==> src/rtl/serial_ram_master.sv <==
// Read master for a nibble-serial external RAM: start marker, 4 address nibbles, DELAY idle cycles, 4 data nibbles.
// Optional SERIAL_RAM_MASTER_IN_REG_EN registers data_pins once, pushing the DATA window and response one cycle later.
module serial_ram_master #(
    parameter int unsigned DELAY = 7
) (
    input  logic        clk,
    input  logic        rst_n,
    input  logic        req,
    input  logic [15:0] req_addr,
    output logic        ready,
    output logic        rsp_valid,
    output logic [15:0] rsp_data,
    output logic [3:0]  addr_pins,
    input  logic [3:0]  data_pins
);

    typedef enum logic [2:0] {
        S_IDLE,
        S_START,
        S_ADDR,
        S_WAIT,
        S_DATA,
        S_RESP
    } state_t;

    logic [3:0] sample_nib;

`ifdef SERIAL_RAM_MASTER_IN_REG_EN
    localparam int unsigned WAIT_LEN = DELAY + 1;

    logic [3:0] din_q;

    always_ff @(posedge clk or negedge rst_n) begin
        if (!rst_n) din_q <= 4'h0;
        else        din_q <= data_pins;
    end

    assign sample_nib = din_q;
`else
    localparam int unsigned WAIT_LEN = DELAY;

    assign sample_nib = data_pins;
`endif

    // Value of the wait counter in the last WAIT cycle; unused when WAIT is skipped.
    localparam logic [3:0] WAIT_LAST = (WAIT_LEN == 0) ? 4'd0 : 4'(WAIT_LEN - 1);

    state_t      state_q, state_d;
    logic [3:0]  cnt_q, cnt_d;
    logic [3:0]  addr_pins_d;
    logic [15:0] addr_q;
    logic [11:0] shift_q;
    logic [1:0]  nib_idx;
    logic        accept;

    assign ready     = (state_q == S_IDLE) || (state_q == S_RESP);
    assign rsp_valid = (state_q == S_RESP);
    assign accept    = req && ready;
    assign nib_idx   = cnt_q[1:0] + 2'd1;

    // NOTE: every signal driven here gets a default first so no path leaves it unassigned (no latch).
    always_comb begin
        state_d     = state_q;
        cnt_d       = cnt_q;
        addr_pins_d = 4'b0000;
        case (state_q)
            S_IDLE, S_RESP: begin
                if (accept) begin
                    state_d     = S_START;
                    addr_pins_d = 4'b0001;
                end else begin
                    state_d = S_IDLE;
                end
                cnt_d = 4'd0;
            end
            S_START: begin
                state_d     = S_ADDR;
                cnt_d       = 4'd0;
                addr_pins_d = addr_q[3:0];
            end
            S_ADDR: begin
                if (cnt_q == 4'd3) begin
                    state_d = (WAIT_LEN == 0) ? S_DATA : S_WAIT;
                    cnt_d   = 4'd0;
                end else begin
                    cnt_d       = cnt_q + 4'd1;
                    addr_pins_d = addr_q[{nib_idx, 2'b00} +: 4];
                end
            end
            S_WAIT: begin
                if (cnt_q == WAIT_LAST) begin
                    state_d = S_DATA;
                    cnt_d   = 4'd0;
                end else begin
                    cnt_d = cnt_q + 4'd1;
                end
            end
            S_DATA: begin
                if (cnt_q == 4'd3) begin
                    state_d = S_RESP;
                    cnt_d   = 4'd0;
                end else begin
                    cnt_d = cnt_q + 4'd1;
                end
            end
            default: begin
                state_d = S_IDLE;
                cnt_d   = 4'd0;
            end
        endcase
    end

    // NOTE: sequential state uses non-blocking assignments so all registers see pre-edge values.
    always_ff @(posedge clk or negedge rst_n) begin
        if (!rst_n) begin
            state_q   <= S_IDLE;
            cnt_q     <= 4'd0;
            addr_pins <= 4'b0000;
        end else begin
            state_q   <= state_d;
            cnt_q     <= cnt_d;
            addr_pins <= addr_pins_d;
        end
    end

    // Nibbles assemble in shift_q; rsp_data only changes on the fourth sample.
    always_ff @(posedge clk or negedge rst_n) begin
        if (!rst_n) begin
            addr_q   <= 16'h0000;
            shift_q  <= 12'h000;
            rsp_data <= 16'h0000;
        end else begin
            if (accept) addr_q <= req_addr;
            if (state_q == S_DATA) begin
                shift_q <= {sample_nib, shift_q[11:4]};
                if (cnt_q == 4'd3) rsp_data <= {sample_nib, shift_q};
            end
        end
    end

endmodule

==> config.mk <==
export PLATFORM = asap7
export DESIGN_NAME = serial_ram_master
export DESIGN_NICKNAME = d
export VERILOG_FILES = /design/src/rtl/serial_ram_master.sv
export SDC_FILE = /design/constraint.sdc
export NUM_CORES = 1
export LEC_CHECK = 0
export ABC_CLOCK_PERIOD_IN_PS = 211
export BUFFER_PORTS_ARGS = -buffer_cell BUFx2_ASAP7_75t_R
export CAP_MARGIN = 15
export CORE_MARGIN = 1
export CORE_UTILIZATION = 55
export CORNER = BC
export DETAILED_ROUTE_END_ITERATION = 16
export PLACE_DENSITY = 0.79
export SYNTH_ARGS = -nofsm -noshare
export SYNTH_HDL_FRONTEND = slang
export SYNTH_SLANG_ARGS = --single-unit
export TNS_END_PERCENT = 50
==> constraint.sdc <==
# times in ps, capacitances in fF
create_clock -name clk -period 211 [get_ports clk]
set_input_delay 10.55 -clock clk [delete_from_list [all_inputs] [get_ports clk]]
set_output_delay 10.55 -clock clk [all_outputs]
set_load 1 [all_outputs]
# After elaboration in Yosys (flattened, before gate mapping)
# Index checks and enable logic that the tools add are counted.
[word_totals]
reg_bits = 55
in_bits = 23
[classes]
addsub = 2
n_eq_ne = 10
shifts = 1
mux = 11
reduce_logical = 7
[ops]
columns = ["cell", "count"]
rows = [
  ["variable part select 16 x 5 -> 4 bit", 1],
  ["one-hot mux 3 bit (5 select lines)", 1],
  ["2-to-1 mux 4 bit", 3],
  ["one-hot mux 4 bit (3 select lines)", 1],
  ["2-to-1 mux 3 bit", 3],
  ["one-hot mux 4 bit (2 select lines)", 1],
  ["equality test 3 x 2 -> 1 bit, second input constant", 2],
  ["equality test 3 bit, second input constant", 2],
  ["inequality test 2 bit, second input constant", 3],
  ["adder 4 x 1 -> 4 bit, second input constant", 1],
  ["equality test 4 x 2 -> 1 bit, second input constant", 1],
  ["equality test 4 x 3 -> 1 bit, second input constant", 1],
  ["OR reduction 2 bit", 2],
  ["equality test 3 x 1 -> 1 bit, second input constant", 1],
  ["zero test 3 bit", 1],
  ["AND reduction 3 bit", 1],
  ["adder 2 x 1 -> 2 bit, second input constant", 1],
  ["2-to-1 mux 1 bit", 2],
  ["AND reduction 2 bit", 1],
  ["logical AND 1 bit", 1],
  ["logical OR 1 bit", 1],
]

# Depth between registers and ports, before layout
# Gate-level depths: netlist (run 1).
[depth]
word_depth = 5
ltp_mapped = 7
depth_no_buf = 4

# Least setup slack after synthesis (run 1)
# OpenSTA, ideal clock, no wires.
[synth_path]
path_kind = "register -> register"
from = "register state_q[1]"
to = "register rsp_data[4]"
arrival_ps = 152.8
t_required_ps = 195.9
setup_slack_ps = 43.1
stages_incl_launch_ff = 7
synth_period_minus_slack_ps = 167.9
cell_sequence = "DFFASRHQNx1 BUFx6f NAND2x2 OR5x2 BUFx6f AND2x2 AOI21x1"
[synth_between]
elab_chain_len = 2
[synth_lines]
columns = ["element", "line_no", "text"]
rows = [
  ["from (decl)", "48", "state_t state_q, state_d;"],
  ["from (signal assigned)", "120", "state_q <= state_d;"],
  ["equality test 3 bit", "134", "if (state_q == S_DATA) begin"],
  ["AND reduction 2 bit (no line)", "--", ""],
  ["to (signal assigned)", "136", "if (cnt_q == 4'd3) rsp_data <= {sample_nib, shift_q};"],
  ["to (decl)", "12", "output logic [15:0] rsp_data,"],
]
# Every way passes these cells.
# A chain may end at the register's enable or synchronous reset.

# Final worst setup path (run 1)
[layout_path]
from = "register state_q[0]"
to = "register rsp_data[0]"
# The elaborated chain is that of the path after synthesis.

==> run metrics, run 1 <==
DRT iter0 DRCs=83; Hold WC Path Type=input pin to asynchronous set/reset pin; Setup violations, final=0; Worst-Margin Slew=208 ps; Final ANT Viol Nets=0; critical path data required time=240 ps; delay-heaviest family, CP=simple AND/OR/NAND/NOR gates; Synth Warn #=1; Yosys cell types=32; max_slew headroom=35.1%; Syn Std Cell Area=38.5 um^2; Root Driver=BUFx2; Placer Congestion=0.589; #FFs+latches synth=55; RSZ-0062 raised after global routing=false; Filler cells=about 350; total negative slack=0 ps; CP arrival=228 ps; failing checks=negative hold slack; row count=30; H-tree depth=2; leakage power=23.2 nW; Core ar.=67.4 um^2; pin count of the biggest net entering global routing=56; max-cap violation count=0; Mapped Cells=250; first-pass GRT wire length=1.10 mm; Layout Cells excl Fill=between 400 and 500; # nets final=424; CTS sink count=55; Initial Util=57.1%; setup slack at placement=16.5 ps; Port Buffer Count=44; Worst-Skew Late Latency=44 ps; CP max-delay cell=DFFASRHQNx1; Synth area leader=DFFASRHQNx1; Chip Width=between 10 and 15 um; Die ar.=between 100 and 150 um^2; Pre-Repair DR Iteration Count=2; synthesis-to-layout area growth=28.5%; WL final=651 um; Clk pin slew, worst setup/hold paths=36 ps; crit path kind=flop to flop; DIE HEIGHT=between 10 and 15 um; Final Cell Area=around 49 um^2; DR vias/cell=5.86; CP Cell Sequence=NAND2x2 -> OR2x2 -> NOR2x2 -> AOI21x1; share of cells above drive strength 1=40.5%; WL per Instance=1.41 um; Max Slew Vio Count=0; fmax=5030 MHz; number of remaining DRC errors=0; status=finished, violations left; GR Overflow Total=0; post-cts sizing count=0; Clock Path Buffers=2; crit path max fanout=17; Fin Clk Skew=5.44 ps; max incr delay on CP=between 70 and 80 ps; CTS tree=done; DP Cell Count=400; vias in the first global route=2596; largest cells by area after synthesis=DFFASRHQNx1 (54%), AND2x2 (8.4%), AO21x1 (8.0%); Tmin final=199 ps; GRT Util Overall=7.63%; final setup margin=12.2 ps; Num CTS Buffers=5; Final Cycle Share=94.2%; crit start category=flop; # IOs=45; register area share after synthesis=roughly 54%; Pwr Density=between 20000 and 30000 mW/mm^2; total power draw=0.00143 W; Worst setup EP type=flop; hold slack=-12.9 ps; Placement Cell Area=44.8 um^2; CP Buf/Inv Count=0; detailed placement HPWL=445 um; area share of the largest cell type after synthesis=54.2%; Synth Area per Inst=0.154 um^2; Vias=2706; Final Hold Vio Count=17; # diodes=0; peak supply drop=0.00734 V; post-CTS setup buffers=0
layer usage:
metal | routed length, um | GRT usage (%)
M2 | 244 | 17.1
M3 | 316 | 15.2
M4 | 60 | 2.38
M5 | 29 | 2.82
M6 | 0 | 0
M7 | 0 | 0
cells by family after synthesis:
family                 after synthesis  share of synthesized area (%)
AO/OA/AOI/OAI                       66                           17.6
AND/OR/NAND/NOR                     79                           19.1
flip-flops                          55                           54.2
other                                1                          0.114
XOR/XNOR                             4                           1.71
buffers and inverters               45                           7.24
through the flow:
stage / hold WS [ps] / utilization [%]
after floorplan: -6.35 / -
after global placement: 25.2 / 66.5
after detailed placement: 25.4 / 66.5
after CTS: 0.0814 / 73.1
after global routing: 0.0937 / 73.4
final: -12.9 / 73.4
cell usage in the layout, fill, tap and decap left out, types with 2 or more instances in the layout:
cell type / n
BUFx2: 104
DFFASRHQNx1: 55
TIEHIx1: 55
AND2x2: 37
AO21x1: 35
INVx1: 33
AOI21x1: 20
NOR2x1: 19
NAND2x1: 5
OA211x2: 5
AND3x1: 4
BUFx3: 4
AO32x1: 3
OR3x1: 2
OR4x1: 2
XNOR2x2: 2
OR2x2: 2
registers in the layout (all words and copies together), names as in the netlist:
signal     flops
cnt_q          4
state_q        3
addr_pins      4
rsp_data      16
addr_q        16
shift_q       12
layout make-up:
class | count | area [um^2] | share of cell area (%)
inverter | 33 | 1.44 | 2.92
sequential | 55 | 20.8 | 42.2
clock buffer | 7 | 0.612 | 1.24
multi-input combinational | 149 | 14.8 | 29.9
tie | 55 | 2.41 | 4.86
timing repair buffer | 102 | 7.49 | 15.2
clock inverter | 1 | 0.102 | 0.206
tap | 60 | 1.75 | 3.54
power breakdown:
group	total (W)	switching (W)	internal, W
clock network	0.000187	0.000122	0.0000644
registers	0.000597	0.000107	0.000490
logic	0.000647	0.000286	0.000361
what timing repair did:
| action | in CTS | in global routing |
|---|---|---|
| setup endpoints to repair | 0 | 0 |
| hold endpoints to repair | 24 | 6 |
| hold buffers | 51 | 3 |
Yosys cell counts:
cell type,number
AND3x4,1
OA31x2,1
AOI21x1,20
OR2x2,2
AND5x1,1
OA211x2,5
XNOR2x1,1
OR4x1,2
NAND2x1,5
BUFx6f,5
AND4x1,1
NOR2x2,1
AO21x1,35
OR5x1,1
BUFx4f,2
INVx1,33
OR3x1,2
BUFx3,1
BUFx2,4
NAND2x2,1
XNOR2x2,2
AO32x1,3
DFFASRHQNx1,55
XOR2x2,1
AND3x1,4
OR5x2,1
OA21x2,1
AND2x2,37
NAND3x1,1
NOR2x1,19
TIEHIx1,1
AO22x1,1
worst paths after layout:
kind,end,start,slack [ps],cells after the start
setup reg to reg,rsp_data[0]$_DFFE_PN0P_,state_q[0]$_DFFE_PN0P_,12,4
hold reg to reg,rsp_data[11]$_DFFE_PN0P_,shift_q[11]$_DFFE_PN0P_,41,1
hold / removal,rsp_data[1]$_DFFE_PN0P_,rst_n,-13,1
max in group asynchronous,shift_q[7]$_DFFE_PN0P_,rst_n,167,1
setup / recovery,rsp_data[0]$_DFFE_PN0P_,state_q[0]$_DFFE_PN0P_,12,4
min in group clk,rsp_data[14]$_DFFE_PN0P_,data_pins[2],2,4
Note: power is estimated with default switching activity, not from simulation.
==> inputs of run 2 (changes only) <==
- CORE_MARGIN: 1 -> 2
==> run metrics, run 2 (same netlist as run 1, synthesis figures left out) <==
status=complete, no violations; DRT iter0 DRCs=48; WL final=757 um; share of cells above drive strength 1=40.8%; most frequent cells in the layout=BUFx2 (104), DFFASRHQNx1 (55), TIEHIx1 (55), AND2x2 (37), AO21x1 (35); hold slack=2.01 ps; Worst-Skew Late Latency=43 ps; Worst setup EP type=flop; GRT Util Overall=6.10%; Top Registers=addr_q (16), rsp_data (16), shift_q (12); # nets final=427; # IOs=45; delay-heaviest family, CP=simple AND/OR/NAND/NOR gates; Die ar.=153 um^2; post-cts sizing count=0; H-tree depth=2; peak supply drop=about 0.0074 V; row count=30; RR Startpoint=state_q[0]$_DFFE_PN0P_; Chip Width=12.4 um; hold endpoint=addr_q[5]$_DFFE_PN0P_; DR vias/cell=roughly 5.9; FF-to-FF setup slack=roughly 14 ps; Initial Util=roughly 57%; reg2reg end=rsp_data[4]$_DFFE_PN0P_; Reg2Reg Depth=4; critical path depth=4; hold path start=req_addr[5]; Port Buffer Count=between 40 and 50; GR Overflow Total=0; CP arrival=225 ps; WL per Instance=1.63 um; hold path cells=4; Clock Path Buffers=2; Filler cells=362; Core ar.=approximately 67 um^2; crit path max fanout=17; max_slew headroom=65.8%; pin count of the biggest net entering global routing=36; CP max-delay cell=DFFASRHQNx1; Max Slew Vio Count=0; commonest non-fill, non-tap cell in the layout=BUFx2; Placer Congestion=0.548; Vias=2756; Pre-Repair DR Iteration Count=3; Num CTS Buffers=5; CP Cell Sequence=NAND2x2 -> OR2x2 -> NOR2x2 -> AOI21x1; number of remaining DRC errors=0; total negative slack=0 ps; Clk pin slew, worst setup/hold paths=35 ps; Final ANT Viol Nets=0; Tmin final=around 200 ps; critical path data required time=239 ps; Multi-input gate area=14.8 um^2; # diodes=0; crit path kind=flop to flop; RSZ-0062 raised after global routing=false; Root Driver=BUFx2; crit start category=flop; DIE HEIGHT=between 10 and 15 um; CP Buf/Inv Count=0; max-cap violation count=0; first-pass GRT wire length=~1.2 mm; leakage power=23.4 nW; max incr delay on CP=70 ps; Pwr Density=28000 mW/mm^2; Final Hold Vio Count=0; Reg area=20.8 um^2; synthesis-to-layout area growth=28.8%; detailed placement HPWL=511 um; CTS tree=done; vias in the first global route=2491; CTS sink count=55; Setup violations, final=0; Fin Clk Skew=4.44 ps; fmax=just over 5000 MHz; Hold WC Path Type=input pin to flop; Worst-Margin Slew=109 ps; Final Cycle Share=between 90% and 100%
==> run 2: final cells by class <==
cell class | instances | share of cell area, %
Sequential cell | 55 | 42.1
Tie cell | 55 | 4.85
Inverter | 33 | 2.91
Multi-Input combinational cell | 149 | 29.9
Clock inverter | 2 | 0.324
Timing Repair Buffer | 105 | 15.7
Tap cell | 60 | 3.53
Clock buffer | 5 | 0.735
==> run 2: timing repair <==
action / in CTS / in global routing
hold buffers: 50 / 5
endpoints found under the hold margin: 60 / 7
setup buffers: 0 / 0
==> run 2: worst max path at each step <==
stage | endpoint | from | slack [ps]
final | rsp_data[4]$_DFFE_PN0P_ | state_q[0]$_DFFE_PN0P_ | 14
after global routing | rsp_data[8]$_DFFE_PN0P_ | state_q[0]$_DFFE_PN0P_ | 7
after CTS | rsp_data[4]$_DFFE_PN0P_ | state_q[0]$_DFFE_PN0P_ | 16
after detailed placement | state_q[0]$_DFFE_PN0P_ | state_q[0]$_DFFE_PN0P_ | 19
after global placement | state_q[0]$_DFFE_PN0P_ | state_q[0]$_DFFE_PN0P_ | 22
after floorplan | rsp_data[4]$_DFFE_PN0P_ | state_q[1]$_DFFE_PN0P_ | 43
==> run 2: through the flow <==
stage               instance area (um^2)  std cells  power, W  util [%]  setup WS, ps
floorplan                           40.8        304   0.00110         -          43.1
CTS                                 49.2        459   0.00138      73.5          16.5
global route                        49.6        464   0.00144      74.1          7.38
global placement                    45.0        402   0.00117      67.3          22.0
detailed placement                  45.0        402   0.00118      67.3          18.5
finish                              49.6        464   0.00139      74.1          13.8
==> run 2: power breakdown <==
group | switching (W) | internal (W)
Clock | 0.000122 | 0.0000389
Sequential | 0.000106 | 0.000490
Combinational | 0.000288 | 0.000344
==> run 2: routing by layer <==
| metal | up-vias | global-route usage [%] | wire length, um |
|---|---|---|---|
| M1 | 1055 | - | - |
| M3 | 170 | 12.2 | 381 |
| M2 | 1501 | 13.8 | 264 |
| M4 | 30 | 2.25 | 87 |
| M5 | 0 | 1.50 | 23 |
| M7 | - | 0 | 0 |
| M6 | 0 | 0 | 0 |
==> run 2: worst reg2reg max path: cells and delay by family, from the launching register on <==
family          cells  stage delay [ps]
flops               1               70
compound gates      1               21
simple gates        3               93
==> inputs of run 3 (changes only) <==
- CORE_MARGIN: 2 -> 0.5
==> run metrics, run 3 (same netlist as run 1, synthesis figures left out) <==
status=complete, no violations; max incr delay on CP=55 ps; Tmin final=198 ps; row count=30; Clk pin slew, worst setup/hold paths=35 ps; crit path kind=flop to flop; CTS tree=done; RSZ-0062 raised after global routing=false; routed length on M2=243 um; CTS sink count=55; Die ar.=just under 90 um^2; first-pass GRT wire length=1.10 mm; final core occ=73.3%; synthesis-to-layout area growth=28.3%; Placer Congestion=0.572; commonest non-fill, non-tap cell in the layout=BUFx2; max-cap violation count=0; Final ANT Viol Nets=0; Core ar.=67.4 um^2; vias in the first global route=~2600; WL final=658 um; CP arrival=230 ps; M4 wire length=just under 60 um; CP max-delay cell=DFFASRHQNx1; DRT iter0 DRCs=46; max_slew headroom=43.6%; Top Registers=addr_q (16), rsp_data (16), shift_q (12); Filler cells=386; critical path data required time=243 ps; post-CTS setup buffers=0; Vias=2734; switching pwr=0.000514 W; crit start category=flop; Combinational Power Share=46.1%; wire length on M3=326 um; Clk network pwr share=a little under an eighth; GRT Util Overall=about a tenth; fmax=5040 MHz; Max Slew Vio Count=0; FF-to-FF setup slack=13 ps; number of remaining DRC errors=0; Clock Path Buffers=2; Pwr Density=28100 mW/mm^2; Reg2Reg Depth=6; Initial Util=between 50% and 60%; # nets final=425; peak supply drop=roughly 0.0070 V; DR vias/cell=5.92; crit path max fanout=25; total negative slack=0 ps; GR Overflow Total=0; Num CTS Buffers=5; Worst-Margin Slew=180 ps; Pre-Repair DR Iteration Count=4; Cell Int Power=0.000876 W; CP Cell Sequence=BUFx3 -> XNOR2x1 -> AND3x4 -> NOR2x1 -> AO21x1 -> BUFx2; Root Driver=BUFx2; # diodes=0; DIE HEIGHT=9.36 um; pin count of the biggest net entering global routing=between 50 and 60; sw frac=37.0%; Worst setup EP type=flop; Port Buffer Count=44; WL per Instance=1.42 um; hold path cells=4; H-tree depth=2; leakage power=~23 nW; share of cells above drive strength 1=40.5%; Final Hold Vio Count=0; Final Cycle Share=between 90 and 100%; # IOs=45; most frequent cells in the layout=BUFx2 (102), DFFASRHQNx1 (55), TIEHIx1 (55), AND2x2 (37), AO21x1 (35); Worst-Skew Late Latency=43 ps; Hold WC Path Type=input pin to flop; Sequential Power Share=42.3%; Chip Width=9.36 um; Fin Clk Skew=5.11 ps; Setup violations, final=0; detailed placement HPWL=434 um
[run 3: repair_timing]
action / in CTS / in global routing
hold endpoints to repair: 25 / 9
hold buffers: 47 / 6
gates resized for setup: 0 / 0
[run 3: metal layers]
metal / vias to the layer above / global-route usage [%] / share of wire (%)
M7: - / 0 / 0
M5: 0 / 3.13 / 4.3
M1: 1051 / - / -
M3: 177 / 19.1 / 50
M4: 35 / 2.49 / 9.0
M6: 0 / 0 / 0
M2: 1471 / 23.1 / 37
[run 3: through the flow]
step	setup slack [ps]	hold slack [ps]	total power, W	cells	instance area, um^2
2_1_floorplan	43.1	-6.35	0.00110	304	40.8
4_1_cts	18.4	0.0425	0.00138	456	48.9
5_1_grt	11.1	3.45	0.00143	462	49.4
6_report	12.7	3.38	0.00139	462	49.4
3_5_place_dp	31.8	25.4	0.00118	402	45.0
3_3_place_gp	33.9	25.3	0.00117	402	45.0
[run 3: path summary, 6_finish.rpt]
kind,startpoint,endpoint
max,state_q[0]$_DFFE_PN0P_,addr_q[11]$_DFFE_PN0P_
min,req,addr_q[6]$_DFFE_PN0P_
max reg2reg,state_q[0]$_DFFE_PN0P_,addr_q[11]$_DFFE_PN0P_
min reg2reg,shift_q[2]$_DFFE_PN0P_,rsp_data[2]$_DFFE_PN0P_
max in group asynchronous,rst_n,addr_q[1]$_DFFE_PN0P_
min in group asynchronous,rst_n,rsp_data[0]$_DFFE_PN0P_
[run 3: layout make-up]
cell class	count	area, um^2	area share [%]
Tap cell	60	1.75	3.54
Inverter	33	1.44	2.92
Sequential cell	55	20.8	42.2
Clock buffer	5	0.365	0.738
Multi-Input combinational cell	149	14.8	30.0
Tie cell	55	2.41	4.87
Clock inverter	2	0.160	0.325
Timing Repair Buffer	103	7.60	15.4
[run 3: power groups by stage]
stage	logic (W)	clock network (W)	registers [W]
6_report	0.000640	0.000162	0.000587
5_1_grt	0.000666	0.000173	0.000596
4_1_cts	0.000632	0.000164	0.000588
3_5_place_dp	0.000579	0	0.000599
3_3_place_gp	0.000573	0	0.000596
2_1_floorplan	0.000519	0	0.000582
[run 3: worst max-delay path: cells and delay by family, from the launching register on]
family | cells | cell delay, ps
AO/OA/AOI/OAI | 1 | 13
XOR/XNOR | 1 | 21
buffers and inverters | 2 | 36
flip-flops | 1 | 55
AND/OR/NAND/NOR | 2 | 49
